`config.mk`:
```
export PLATFORM = asap7
export DESIGN_NAME = mem_port_arbiter
export DESIGN_NICKNAME = d
export VERILOG_FILES = /design/src/rtl/mem_port_arbiter.sv
export SDC_FILE = /design/constraint.sdc
export NUM_CORES = 1
export LEC_CHECK = 0
export ABC_AREA = 1
export BUFFER_PORTS_ARGS = -buffer_cell BUFx2_ASAP7_75t_R
export CAP_MARGIN = 20
export CORE_UTILIZATION = 25
export CORNER = BC
export CTS_BUF_LIST = BUFx8_ASAP7_75t_R
export CTS_CLUSTER_SIZE = 16
export DETAILED_ROUTE_END_ITERATION = 10
export PLACE_DENSITY_LB_ADDON = 0.15
export SLEW_MARGIN = 40
export SYNTH_ARGS = -nofsm -noshare
export SYNTH_HDL_FRONTEND = slang
export SYNTH_SLANG_ARGS = --single-unit
```
`constraint.sdc`:
```
# times in ps, capacitances in fF
create_clock -name clock -period 430 [get_ports clock]
set_input_delay 21.5 -clock clock [delete_from_list [all_inputs] [get_ports clock]]
set_output_delay 21.5 -clock clock [all_outputs]
set_load 2 [all_outputs]
```
`src/rtl/mem_port_arbiter.sv`:
```
// Shares one synchronous-read memory port between requesters A and B (IDLE -> ISSUE [-> RDATA]).
// Build option: define MEM_ARB_FIXED_PRIORITY_EN to give A fixed priority instead of round-robin.
module mem_port_arbiter #(
    parameter int WORD_SIZE     = 16,
    parameter int MEM_ADDR_SIZE = 8
) (
    input  logic                     clock,
    input  logic                     reset,

    input  logic                     a_req,
    input  logic                     a_write,
    input  logic [MEM_ADDR_SIZE-1:0] a_addr,
    input  logic [WORD_SIZE-1:0]     a_wdata,
    output logic                     a_gnt,
    output logic                     a_rvalid,
    output logic [WORD_SIZE-1:0]     a_rdata,

    input  logic                     b_req,
    input  logic                     b_write,
    input  logic [MEM_ADDR_SIZE-1:0] b_addr,
    input  logic [WORD_SIZE-1:0]     b_wdata,
    output logic                     b_gnt,
    output logic                     b_rvalid,
    output logic [WORD_SIZE-1:0]     b_rdata,

    output logic [MEM_ADDR_SIZE-1:0] mem_address,
    output logic [WORD_SIZE-1:0]     mem_write_data,
    output logic                     mem_read,
    output logic                     mem_write,
    input  logic [WORD_SIZE-1:0]     mem_read_data,

    output logic                     busy,
    output logic                     owner
);

    localparam logic [1:0] IDLE  = 2'd0;
    localparam logic [1:0] ISSUE = 2'd1;
    localparam logic [1:0] RDATA = 2'd2;

    logic [1:0]               state_reg;
    logic [1:0]               state_next;
    logic                     lat_write_reg;
    logic [MEM_ADDR_SIZE-1:0] lat_addr_reg;
    logic [WORD_SIZE-1:0]     lat_wdata_reg;
    logic                     owner_reg;
    logic                     a_rvalid_reg;
    logic                     b_rvalid_reg;
    logic [WORD_SIZE-1:0]     a_rdata_reg;
    logic [WORD_SIZE-1:0]     b_rdata_reg;
    logic                     any_req;
    logic                     winner;
    logic                     issue;
    logic                     grant_now;

    assign any_req   = a_req | b_req;
    assign issue     = (state_reg == ISSUE);
    assign grant_now = (state_reg == IDLE) && any_req;

`ifdef MEM_ARB_FIXED_PRIORITY_EN
    // A always wins; B only gets the port when A is not asking.
    assign winner = ~a_req;
`else
    logic last_grant_reg;

    // On a tie the port that did not win last time goes next.
    assign winner = (a_req & b_req) ? ~last_grant_reg : b_req;

    always_ff @(posedge clock or negedge reset) begin
        if (!reset) begin
            last_grant_reg <= 1'b1;
        end else if (grant_now) begin
            last_grant_reg <= winner;
        end
    end
`endif

    always_comb begin
        state_next = state_reg;
        case (state_reg)
            IDLE:    state_next = any_req ? ISSUE : IDLE;
            ISSUE:   state_next = lat_write_reg ? IDLE : RDATA;
            RDATA:   state_next = IDLE;
            default: state_next = IDLE;
        endcase
    end

    always_ff @(posedge clock or negedge reset) begin
        if (!reset) begin
            state_reg     <= IDLE;
            lat_write_reg <= 1'b0;
            lat_addr_reg  <= '0;
            lat_wdata_reg <= '0;
            owner_reg     <= 1'b0;
            a_rvalid_reg  <= 1'b0;
            b_rvalid_reg  <= 1'b0;
            a_rdata_reg   <= '0;
            b_rdata_reg   <= '0;
        end else begin
            state_reg    <= state_next;
            a_rvalid_reg <= 1'b0;
            b_rvalid_reg <= 1'b0;
            if (grant_now) begin
                owner_reg     <= winner;
                lat_write_reg <= winner ? b_write : a_write;
                lat_addr_reg  <= winner ? b_addr  : a_addr;
                lat_wdata_reg <= winner ? b_wdata : a_wdata;
            end
            // Memory data arrives one cycle after the ISSUE strobe, i.e. during RDATA.
            if (state_reg == RDATA) begin
                if (owner_reg) begin
                    b_rdata_reg  <= mem_read_data;
                    b_rvalid_reg <= 1'b1;
                end else begin
                    a_rdata_reg  <= mem_read_data;
                    a_rvalid_reg <= 1'b1;
                end
            end
        end
    end

    assign a_gnt          = issue & ~owner_reg;
    assign b_gnt          = issue &  owner_reg;
    assign mem_address    = issue ? lat_addr_reg  : '0;
    assign mem_write_data = issue ? lat_wdata_reg : '0;
    assign mem_read       = issue & ~lat_write_reg;
    assign mem_write      = issue &  lat_write_reg;
    assign a_rvalid       = a_rvalid_reg;
    assign b_rvalid       = b_rvalid_reg;
    assign a_rdata        = a_rdata_reg;
    assign b_rdata        = b_rdata_reg;
    assign busy           = (state_reg != IDLE);
    assign owner          = owner_reg;

endmodule

```
`asap7_excerpts/config.mk`:
```
# From asap7/config.mk (excerpt)
# A value set with ?= is a default, which the design's own settings replace.
export DONT_USE_CELLS          = *x1p*_ASAP7* *xp*_ASAP7*
export DONT_USE_CELLS          += SDF* ICG*
export PLACE_DENSITY ?= 0.60
export MIN_ROUTING_LAYER       ?= M2
export MIN_CLK_ROUTING_LAYER   ?= M4
export MAX_ROUTING_LAYER       ?= M7
```
`asap7_excerpts/tech.lef`:
```
# From asap7/lef/asap7_tech_1x_201209.lef (excerpt)
LAYER M1
  TYPE ROUTING ;
  DIRECTION VERTICAL ;
  PITCH 0.036 ;
  WIDTH 0.018 ;
END M1
LAYER M2
  TYPE ROUTING ;
  DIRECTION HORIZONTAL ;
  WIDTH 0.018 ;
  PITCH 0.045 0.036 ;
END M2
LAYER M3
  TYPE ROUTING ;
  DIRECTION VERTICAL ;
  PITCH 0.036 ;
  WIDTH 0.018 ;
END M3
LAYER M4
  TYPE ROUTING ;
  DIRECTION HORIZONTAL ;
  PITCH 0.048 ;
  WIDTH 0.024 ;
END M4
LAYER M5
  TYPE ROUTING ;
  DIRECTION VERTICAL ;
  PITCH 0.048 ;
  WIDTH 0.024 ;
END M5
LAYER M6
  TYPE ROUTING ;
  DIRECTION HORIZONTAL ;
  PITCH 0.064 ;
  WIDTH 0.032 ;
END M6
LAYER M7
  TYPE ROUTING ;
  DIRECTION VERTICAL ;
  PITCH 0.064 ;
  WIDTH 0.032 ;
  TYPE ROUTING ;
  DIRECTION VERTICAL ;
END M7
# From asap7/lef/asap7sc7p5t_28_R_1x_220121a.lef (excerpt)
SITE asap7sc7p5t
  CLASS CORE ;
  SIZE 0.054 BY 0.270 ;
END asap7sc7p5t
```
`asap7_excerpts/setRC.tcl`:
```
# From asap7/setRC.tcl (excerpt)
# kohm/um and fF/um, for estimates until the routed wires are extracted.
set_layer_rc -layer M2 -resistance 4.62311E-02 -capacitance 1.84542E-01
set_layer_rc -layer M3 -resistance 3.63251E-02 -capacitance 1.53955E-01
set_layer_rc -layer M4 -resistance 2.03083E-02 -capacitance 1.89434E-01
set_layer_rc -layer M5 -resistance 1.93005E-02 -capacitance 1.71593E-01
set_layer_rc -layer M6 -resistance 1.18619E-02 -capacitance 1.76146E-01
set_layer_rc -layer M7 -resistance 1.25311E-02 -capacitance 1.47030E-01
set_wire_rc -signal -resistance 3.23151E-02 -capacitance 1.73323E-01
set_wire_rc -clock -resistance 5.13971E-02 -capacitance 1.44549E-01
```
`asap7_excerpts/cells.lib`:
```
/* Excerpt of the cell library that the flow read, with its values unchanged. Cells: for some kinds
   of gate, the type with the most total area after synthesis. It also covers part of the worst
   setup path after layout. Some of that path's arcs have their delay table, with only the index
   points near the path's slews and loads. Of an arc's conditions, only those that set its delay on
   the path are kept. All files have the units and conditions of the first. Other cells, attributes
   and tables are omitted. */
/* asap7/lib/NLDM/asap7sc7p5t_INVBUF_RVT_FF_nldm_220122.lib.gz */
library (asap7sc7p5t_INVBUF_RVT_FF_nldm_211120) {
  delay_model : table_lookup;
  capacitive_load_unit (1,ff);
  leakage_power_unit : "1pW";
  time_unit : "1ps";
  voltage_unit : "1V";
  nom_temperature : 0;
  nom_voltage : 0.77;
  operating_conditions (PVT_0P77V_0C) {
    process : 1;
    temperature : 0;
    voltage : 0.77;
  }
  lu_table_template (delay_template_7x7_x1) {
    variable_1 : input_net_transition;
    variable_2 : total_output_net_capacitance;
  }
  cell (BUFx3_ASAP7_75t_R) {
    area : 0.08748;
    pin (Y) {
      direction : output;
      function : "A";
      timing () {
        related_pin : "A";
        timing_sense : positive_unate;
        timing_type : combinational;
        cell_rise (delay_template_7x7_x1) {
          index_1 ("5, 10, 20");
          index_2 ("23.04, 46.08, 92.16");
          values ( \
            "31.7658, 52.1587, 92.8633", \
            "33.2555, 53.6453, 94.3518", \
            "35.9459, 56.3511, 97.0527" \
          );
        }
        cell_fall (delay_template_7x7_x1) {
          index_1 ("40, 80");
          index_2 ("5.76, 11.52, 23.04");
          values ( \
            "26.0286, 30.9357, 40.0614", \
            "32.795, 37.8172, 47.0131" \
          );
        }
      }
    }
    pin (A) {
      direction : input;
      capacitance : 0.693513;
      rise_capacitance : 0.693366;
      fall_capacitance : 0.693513;
    }
  }
  cell (INVx1_ASAP7_75t_R) {
    area : 0.04374;
    leakage_power () {
      value : 32.6162;
    }
    pin (Y) {
      direction : output;
      function : "!A";
    }
    pin (A) {
      direction : input;
      capacitance : 0.683716;
      rise_capacitance : 0.683678;
      fall_capacitance : 0.683716;
    }
  }
}
/* asap7/lib/NLDM/asap7sc7p5t_OA_RVT_FF_nldm_211120.lib.gz */
library (asap7sc7p5t_OA_RVT_FF_nldm_211120) {
  lu_table_template (delay_template_7x7_x1) {
    variable_1 : input_net_transition;
    variable_2 : total_output_net_capacitance;
  }
  cell (OAI21x1_ASAP7_75t_R) {
    area : 0.11664;
    leakage_power () {
      value : 91.5746;
    }
    pin (Y) {
      direction : output;
      function : "(!A1 * !A2) + (!B)";
      timing () {
        related_pin : "B";
        timing_sense : negative_unate;
        timing_type : combinational;
        when : "(!A1 * A2)";
        cell_fall (delay_template_7x7_x1) {
          index_1 ("40, 80");
          index_2 ("0.72, 1.44");
          values ( \
            "12.1052, 14.8063", \
            "15.1958, 18.5703" \
          );
        }
      }
    }
    pin (A1) {
      direction : input;
      capacitance : 1.23921;
      rise_capacitance : 1.23921;
      fall_capacitance : 1.22492;
    }
    pin (A2) {
      direction : input;
      capacitance : 1.07892;
      rise_capacitance : 1.07761;
      fall_capacitance : 1.07892;
    }
    pin (B) {
      direction : input;
      capacitance : 1.37889;
      rise_capacitance : 1.37827;
      fall_capacitance : 1.37889;
    }
  }
}
/* asap7/lib/NLDM/asap7sc7p5t_SIMPLE_RVT_FF_nldm_211120.lib.gz */
library (asap7sc7p5t_SIMPLE_RVT_FF_nldm_250407) {
  lu_table_template (delay_template_7x7) {
    variable_1 : input_net_transition;
    variable_2 : total_output_net_capacitance;
  }
  cell (AND3x1_ASAP7_75t_R) {
    area : 0.08748;
    cell_leakage_power : 64.4823;
    leakage_power () {
      value : 64.4823;
    }
    pin (Y) {
      direction : output;
      function : "(A * B * C)";
    }
    pin (A) {
      direction : input;
      capacitance : 0.653322;
      rise_capacitance : 0.652422;
      fall_capacitance : 0.653322;
    }
    pin (B) {
      direction : input;
      capacitance : 0.612447;
      rise_capacitance : 0.612447;
      fall_capacitance : 0.601276;
    }
    pin (C) {
      direction : input;
      capacitance : 0.645417;
      rise_capacitance : 0.645417;
      fall_capacitance : 0.633478;
    }
  }
  cell (NAND2x1_ASAP7_75t_R) {
    area : 0.08748;
    cell_leakage_power : 73.0228;
    leakage_power () {
      value : 73.0228;
    }
    pin (Y) {
      direction : output;
      function : "(!A) + (!B)";
      timing () {
        related_pin : "B";
        timing_sense : negative_unate;
        timing_type : combinational;
        cell_rise (delay_template_7x7) {
          index_1 ("80, 160, 320");
          index_2 ("2.88, 5.76, 11.52");
          values ( \
            "30.6842, 42.7136, 61.0688", \
            "42.1948, 58.0262, 82.2779", \
            "59.5284, 80.5217, 112.785" \
          );
        }
      }
    }
    pin (A) {
      direction : input;
      capacitance : 1.07898;
      rise_capacitance : 1.07898;
      fall_capacitance : 1.04531;
    }
    pin (B) {
      direction : input;
      capacitance : 1.08055;
      rise_capacitance : 1.07894;
      fall_capacitance : 1.08055;
    }
  }
  cell (NAND2x2_ASAP7_75t_R) {
    area : 0.1458;
    pin (Y) {
      direction : output;
      function : "(!A) + (!B)";
      timing () {
        related_pin : "A";
        timing_sense : negative_unate;
        timing_type : combinational;
        cell_rise (delay_template_7x7) {
          index_1 ("10, 20, 40");
          index_2 ("1.44, 2.88");
          values ( \
            "9.34862, 11.3785", \
            "12.2252, 14.6549", \
            "16.3774, 19.5022" \
          );
        }
      }
    }
    pin (A) {
      direction : input;
      capacitance : 2.09909;
      rise_capacitance : 2.09909;
      fall_capacitance : 2.03619;
    }
    pin (B) {
      direction : input;
      capacitance : 2.22176;
      rise_capacitance : 2.21795;
      fall_capacitance : 2.22176;
    }
  }
  cell (NOR2x2_ASAP7_75t_R) {
    area : 0.1458;
    pin (Y) {
      direction : output;
      function : "(!A * !B)";
      timing () {
        related_pin : "A";
        timing_sense : negative_unate;
        timing_type : combinational;
        cell_fall (delay_template_7x7) {
          index_1 ("80, 160");
          index_2 ("23.04, 46.08, 92.16");
          values ( \
            "55.9979, 83.5882, 137.283", \
            "73.5418, 107.884, 163.325" \
          );
        }
      }
    }
    pin (A) {
      direction : input;
      capacitance : 2.10831;
      rise_capacitance : 2.03878;
      fall_capacitance : 2.10831;
    }
    pin (B) {
      direction : input;
      capacitance : 2.22658;
      rise_capacitance : 2.22658;
      fall_capacitance : 2.22236;
    }
  }
}
/* asap7/lib/NLDM/asap7sc7p5t_SEQ_RVT_FF_nldm_220123.lib */
library (asap7sc7p5t_SEQ_RVT_FF_nldm_220123) {
  lu_table_template (delay_template_7x7) {
    variable_1 : input_net_transition;
    variable_2 : total_output_net_capacitance;
  }
  cell (DFFASRHQNx1_ASAP7_75t_R) {
    area : 0.37908;
    leakage_power () {
      value : 190.671;
    }
    pin (QN) {
      direction : output;
      function : "IQN";
      timing () {
        related_pin : "CLK";
        timing_sense : non_unate;
        timing_type : rising_edge;
        cell_fall (delay_template_7x7) {
          index_1 ("5, 10, 20, 40");
          index_2 ("5.76, 11.52");
          values ( \
            "56.3899, 71.9257", \
            "57.9249, 73.4601", \
            "60.73, 76.2625", \
            "64.8754, 80.4174" \
          );
        }
      }
    }
    pin (CLK) {
      direction : input;
      capacitance : 0.503152;
      rise_capacitance : 0.503152;
      fall_capacitance : 0.502958;
    }
    pin (D) {
      direction : input;
      capacitance : 0.623429;
      rise_capacitance : 0.623429;
      fall_capacitance : 0.620511;
    }
    pin (RESETN) {
      direction : input;
      capacitance : 0.802909;
      rise_capacitance : 0.802909;
      fall_capacitance : 0.800303;
    }
    pin (SETN) {
      direction : input;
      capacitance : 1.16446;
      rise_capacitance : 1.16211;
      fall_capacitance : 1.16446;
    }
    ff (IQN,IQNN) {
      clear : "!SETN";
      clocked_on : "CLK";
      next_state : "!D";
      preset : "!RESETN";
    }
  }
}
```
* After elaboration in Yosys (flattened, before gate mapping)
Cells that the tools add are included.
** Cells by class
- Equal/unequal tests :: 2
- Muxes and demuxes :: 13
- Bitwise gates (word level) :: 9
- Reduce and logical (&&, ||, !) cells :: 5
** Operators by type and width (number)
- two-way mux 16 bit :: 2
- two-way mux 8 bit :: 2
- two-way mux 1 bit :: 7
- bitwise AND 1 bit :: 5
- case mux 2 bit (2 select lines) :: 1
- AND reduction 2 bit :: 2
- NOT 1 bit :: 3
- equality test 2 x 1 -> 1 bit, second input constant :: 1
- equality test 2 bit, second input constant :: 1
- logical NOT 2 bit :: 1
- two-way mux 2 bit :: 1
- nonzero test 2 bit :: 1
- logical AND 1 bit :: 1
- bitwise OR 1 bit :: 1
** Storage, ports and cells
- Bits in registers :: 63
- Input bits :: 70
- Output and inout port bits :: 64

* Longest topological paths before layout
- Depth after elaboration :: 3
- Depth in mapped cells :: 6
- Mapped depth without buffers :: 5

* Least setup slack after synthesis
OpenSTA, ideal clock, no wires.
- Kind :: reg-to-reg
- Start point :: register state_reg[0]
- End point :: register a_rdata_reg[3] (netlist: a_rdata[3])
- Setup time :: 15.2 ps
- Arrival time :: 146.3 ps
- Slack :: 268.4 ps
- Cell stages (with the launch flop) :: 7
- Buffers on the path :: 1
- Period minus slack after synthesis :: 161.6 ps
- Cell sequence :: DFFASRHQNx1 INVx1 NOR2x1 NAND2x1 BUFx2 NAND2x1 OAI21x1
** On the way
- Longest elaborated chain between the ends :: 2
** Ends and longest elaborated chain
- from (decl) :: line 40 : logic [1:0] state_reg;
- from (signal assigned) :: line 99 : state_reg <= state_next;
- equality test 2 bit :: line 109 : if (state_reg == RDATA) begin
- AND reduction 2 bit (no source line)
- to (signal assigned) :: line 114 : a_rdata_reg <= mem_read_data;
- to (decl) :: line 48 : logic [WORD_SIZE-1:0] a_rdata_reg;
No other way between the ends.
A chain may end at the register's enable or synchronous reset.

* Final worst setup path
- Start point :: register state_reg[1]
- End point :: register last_grant_reg
** On the way
- Longest elaborated chain between the ends :: 2
** Ends and longest elaborated chain
- logical NOT 2 bit :: line 57 : assign grant_now = (state_reg == IDLE) && any_req;
- logical AND 1 bit :: line 57
- to (signal assigned) :: line 72 : last_grant_reg <= winner;
- to (decl) :: line 63 : logic last_grant_reg;
No other way between the ends.

* Use of the excerpt's cells after synthesis
** Cells by type
- DFFASRHQNx1 :: number 63, area 23.882 µm²
- OAI21x1 :: number 109, area 12.714 µm²
- INVx1 :: number 81, area 3.543 µm²
- NAND2x1 :: number 35, area 3.062 µm²
- AND3x1 :: number 28, area 2.449 µm²
- BUFx3 :: number 5, area 0.437 µm²
- NOR2x2 :: number 2, area 0.292 µm²
- NAND2x2 :: number 1, area 0.146 µm²
- other types (7) :: number 47, area 3.995 µm²
- all cells :: number 371, area 50.520 µm²

* Worst setup path after layout, arc by arc
Extracted parasitics: loads include the wires, and delays are computed at the effective capacitance, not at the whole load.
** Launch
- Kind :: reg-to-reg
- Clock arrival at the launching flip-flop :: 40.0 ps
** Arcs
- DFFASRHQNx1 :: pins CLK->QN, edges rise->fall, wire delay to the input 0.0 ps, slew at the input 11.4 ps, load capacitance 7.87 fF, arc delay 63.6 ps, arrival at the output 103.7 ps
- BUFx3 :: pins A->Y, edges fall->fall, wire delay to the input 0.3 ps, slew at the input 52.8 ps, load capacitance 18.59 fF, arc delay 35.4 ps, arrival at the output 139.4 ps
- NAND2x2 :: pins A->Y, edges fall->rise, wire delay to the input 1.0 ps, slew at the input 39.2 ps, load capacitance 0.74 fF, arc delay 14.7 ps, arrival at the output 155.1 ps
- BUFx3 :: pins A->Y, edges rise->rise, wire delay to the input 0.1 ps, slew at the input 14.6 ps, load capacitance 38.92 fF, arc delay 43.4 ps, arrival at the output 198.6 ps
- NOR2x2 :: pins A->Y, edges rise->fall, wire delay to the input 4.9 ps, slew at the input 89.9 ps, load capacitance 44.45 fF, arc delay 81.2 ps, arrival at the output 284.7 ps
- NAND2x1 :: pins B->Y, edges fall->rise, wire delay to the input 3.7 ps, slew at the input 141.6 ps, load capacitance 2.92 fF, arc delay 39.7 ps, arrival at the output 328.1 ps
- OAI21x1 :: pins B->Y, edges rise->fall, wire delay to the input 0.2 ps, slew at the input 46.2 ps, load capacitance 0.81 fF, arc delay 12.9 ps, arrival at the output 341.2 ps
** At the end point
- Arrival time :: 341.3 ps
- Data required time :: 461.0 ps
- Slack :: 119.7 ps

==> qor.yml <==
status:
  status: "complete, no violations"
worst_setup_path:
  r2r-end: "last_grant_reg$_DFFE_PN1P_"
  startpoint_type: "flip-flop"
  crit_type: "reg2reg"
  reg2reg_from: "state_reg[1]$_DFF_PN0_"
  cp.arrival_ps: 341
  required_ps: 461
  rr_worst_depth: 6
  critPathCaptureType: "flip-flop"
  startpoint: "state_reg[1]$_DFF_PN0_"
  worstPathMaxFanout: 29
  regToRegSetupSlack_ps: 120
drt:
  wl_m4_um: 111
  via_per_inst: 5.50
  drc: 0
  routed_wl_um: 1260
  m3WireLength_um: 591
  post_drt_wl_per_cell_um: 1.70
  wl_m2_um: 494
  first_pass_iters: 2
  num_vias: 4056
  drtIter0Drc: 16
  drtAntennaViolNets: 0
pwr:
  pwr_density_cell_mw_per_mm2: 20400
  p_leak_nw: 31.2
  power_switching_share: 0.422
  ir_worst_vdd_uv: 3030
  p_clk_frac: 0.132
  intPower_w: 0.000844
  seqPwrFrac: 0.293
  p_switching_w: 0.000616
  comb_power_share: 0.574
cells_and_area:
  fin_cells: 737
  final_cell_mix: "200 x BUFx2, 109 x OAI21x1, 83 x INVx1"
  diodes: 0
  final_common_cell: "BUFx2"
  area_growth_pct: 41.8
  drive_gt1_frac: 0.355
  fin_nets: 698
clocking:
  clock_latency_ps: 40
  htree_num_levels: 3
  cts.clk_slew.worst_paths_ps: 11
  cts_sinks: 63
  cts_tree: "done"
  numCtsBuffers: 9
  postCtsSetupBuffers: 0
  root_buffer: "BUFx8"
  cts_buffer_depth: 2
global_route:
  grt_overflow: 0
  top_usage_layer: "M2"
  grt_pass1_wl_um: 2030
  grt_usage: 0.0611
  m2_usage: 0.127
  grt_pass1_vias: 4216
  grt_max_degree: 35
  use_m3: 0.123
  m4_usage: 0.0248
logic_synthesis:
  synthesis.area_sq_um: 50.5
  synth-simple-area-share: 0.163
  synth_compound_area_frac: 0.254
  synth_area_leaders: "DFFASRHQNx1 47%, OAI21x1 25%, INVx1 7.0%, NAND2x1 6.1%, AND3x1 4.8%"
  synth_comb_area_leader: "compound AO/OA/AOI/OAI gates"
  syn_avg_cell_area_sq_um: 0.136
  yosys.area.top_type_share: 0.473
  synth_adder_area_share: 0
  yosysSeqAreaShare: 0.473
  synthXorXnorAreaFrac: 0
  synth_area_leader_cell: "DFFASRHQNx1"
  synth.distinct_cells: 15
  synth_warnings: 1
  syn_inst: 371
  ys_seq_elements: 63
floorplan:
  row_count: 52
  start_util: 0.254
  ios: 134
  die_y_um: 16.2
  die-area_sq_um: 263
  core_area_sq_um: 199
  die-width_um: 16.2
timing:
  rsz0062_at_grt: "false"
  slew_headroom: 0.513
  final_hold_viol_count: 0
  fin_setup_tns_ps: 0
  setup_viol: 0
  tightestPinTransition_ps: 156
  fin_crit_sh: 0.722
  slew_viol_final: 0
  finClkSkew_ps: 1.93
  fin_crit_ps: 310
  max_freq_ghz: 3.22
hold_path:
  worstHoldPathType: "in2async"
placement:
  port_buffers: 133
  dp_cells: 654
  dp_hpwl_um: 896
  gp_congestion: 0.528
run:
  cap_violations: 0
[routing by layer]
layer	up-vias	share of wire
M1	1599	-
M2	2178	0.39
M3	213	0.47
M4	66	0.088
M5	0	0.047
M6	0	0
M7	-	0
[layout make-up]
class                      instances  area [sq um]
clock inverter                     6         0.335
sequential                        63          23.9
timing repair buffer             207          15.2
multi-input combinational        202          21.1
fill                            1038           127
tie                               63          2.76
inverter                          82          3.63
tap                              104          3.03
clock buffer                      10          1.75
[worst max-delay path: stages, from the launching register on]
cell and delay, ps:
DFFASRHQNx1 64, BUFx3 35, NAND2x2 15, BUFx3 43, NOR2x2 81, NAND2x1 40, OAI21x1 13
[cells by family after synthesis]
| logic type | count (synthesis) |
|---|---|
| AOI/OAI and AO/OA | 110 |
| buffers and inverters | 105 |
| and+or+nand+nor | 92 |
| DFF | 63 |
| other | 1 |
[synth_stat cells (all sizes together)]
cell and count:
NOR2 28, OAI21 109, NAND2 36, TIEHI 1, INV 82, AND3 28, BUF 23, DFFASRHQN 63
AOI21 1
[worst max path at each step]
stage                                      end  slack [ps]  cells after the start
floorplan               a_rdata[3]$_DFFE_PN0P_         268                      6
global placement    last_grant_reg$_DFFE_PN1P_         126                      6
detailed placement  last_grant_reg$_DFFE_PN1P_         122                      6
CTS                 last_grant_reg$_DFFE_PN1P_         117                      6
global route        last_grant_reg$_DFFE_PN1P_         106                      6
finish              last_grant_reg$_DFFE_PN1P_         120                      6
[metrics by stage]
stage,instance area [sq um],hold slack (ps),power [W],worst slack [ps],utilization
6_report,71.6,1.82,0.00146,120,0.361
3_3_place_gp,64.7,37.0,0.00120,126,0.326
4_1_cts,71.6,5.79,0.00148,117,0.361
5_1_grt,71.6,5.73,0.00153,106,0.361
3_5_place_dp,64.7,37.2,0.00121,122,0.326
2_1_floorplan,53.2,-4.29,0.00101,268,-
[power by group through the flow]
stage / Clock, W / Sequential (W) / Combinational (W)
floorplan: 0 / 0.000428 / 0.000584
global placement: 0 / 0.000434 / 0.000769
detailed placement: 0 / 0.000434 / 0.000774
CTS: 0.000198 / 0.000429 / 0.000848
global route: 0.000206 / 0.000434 / 0.000889
finish: 0.000193 / 0.000428 / 0.000838
[timing repair]
action | 4_1_cts | 5_1_grt
hold buffers | 67 | 0
gates resized for setup | 0 | 0
endpoints found under the hold margin | 63 | 0
Note: power is estimated with default switching activity, not from simulation.
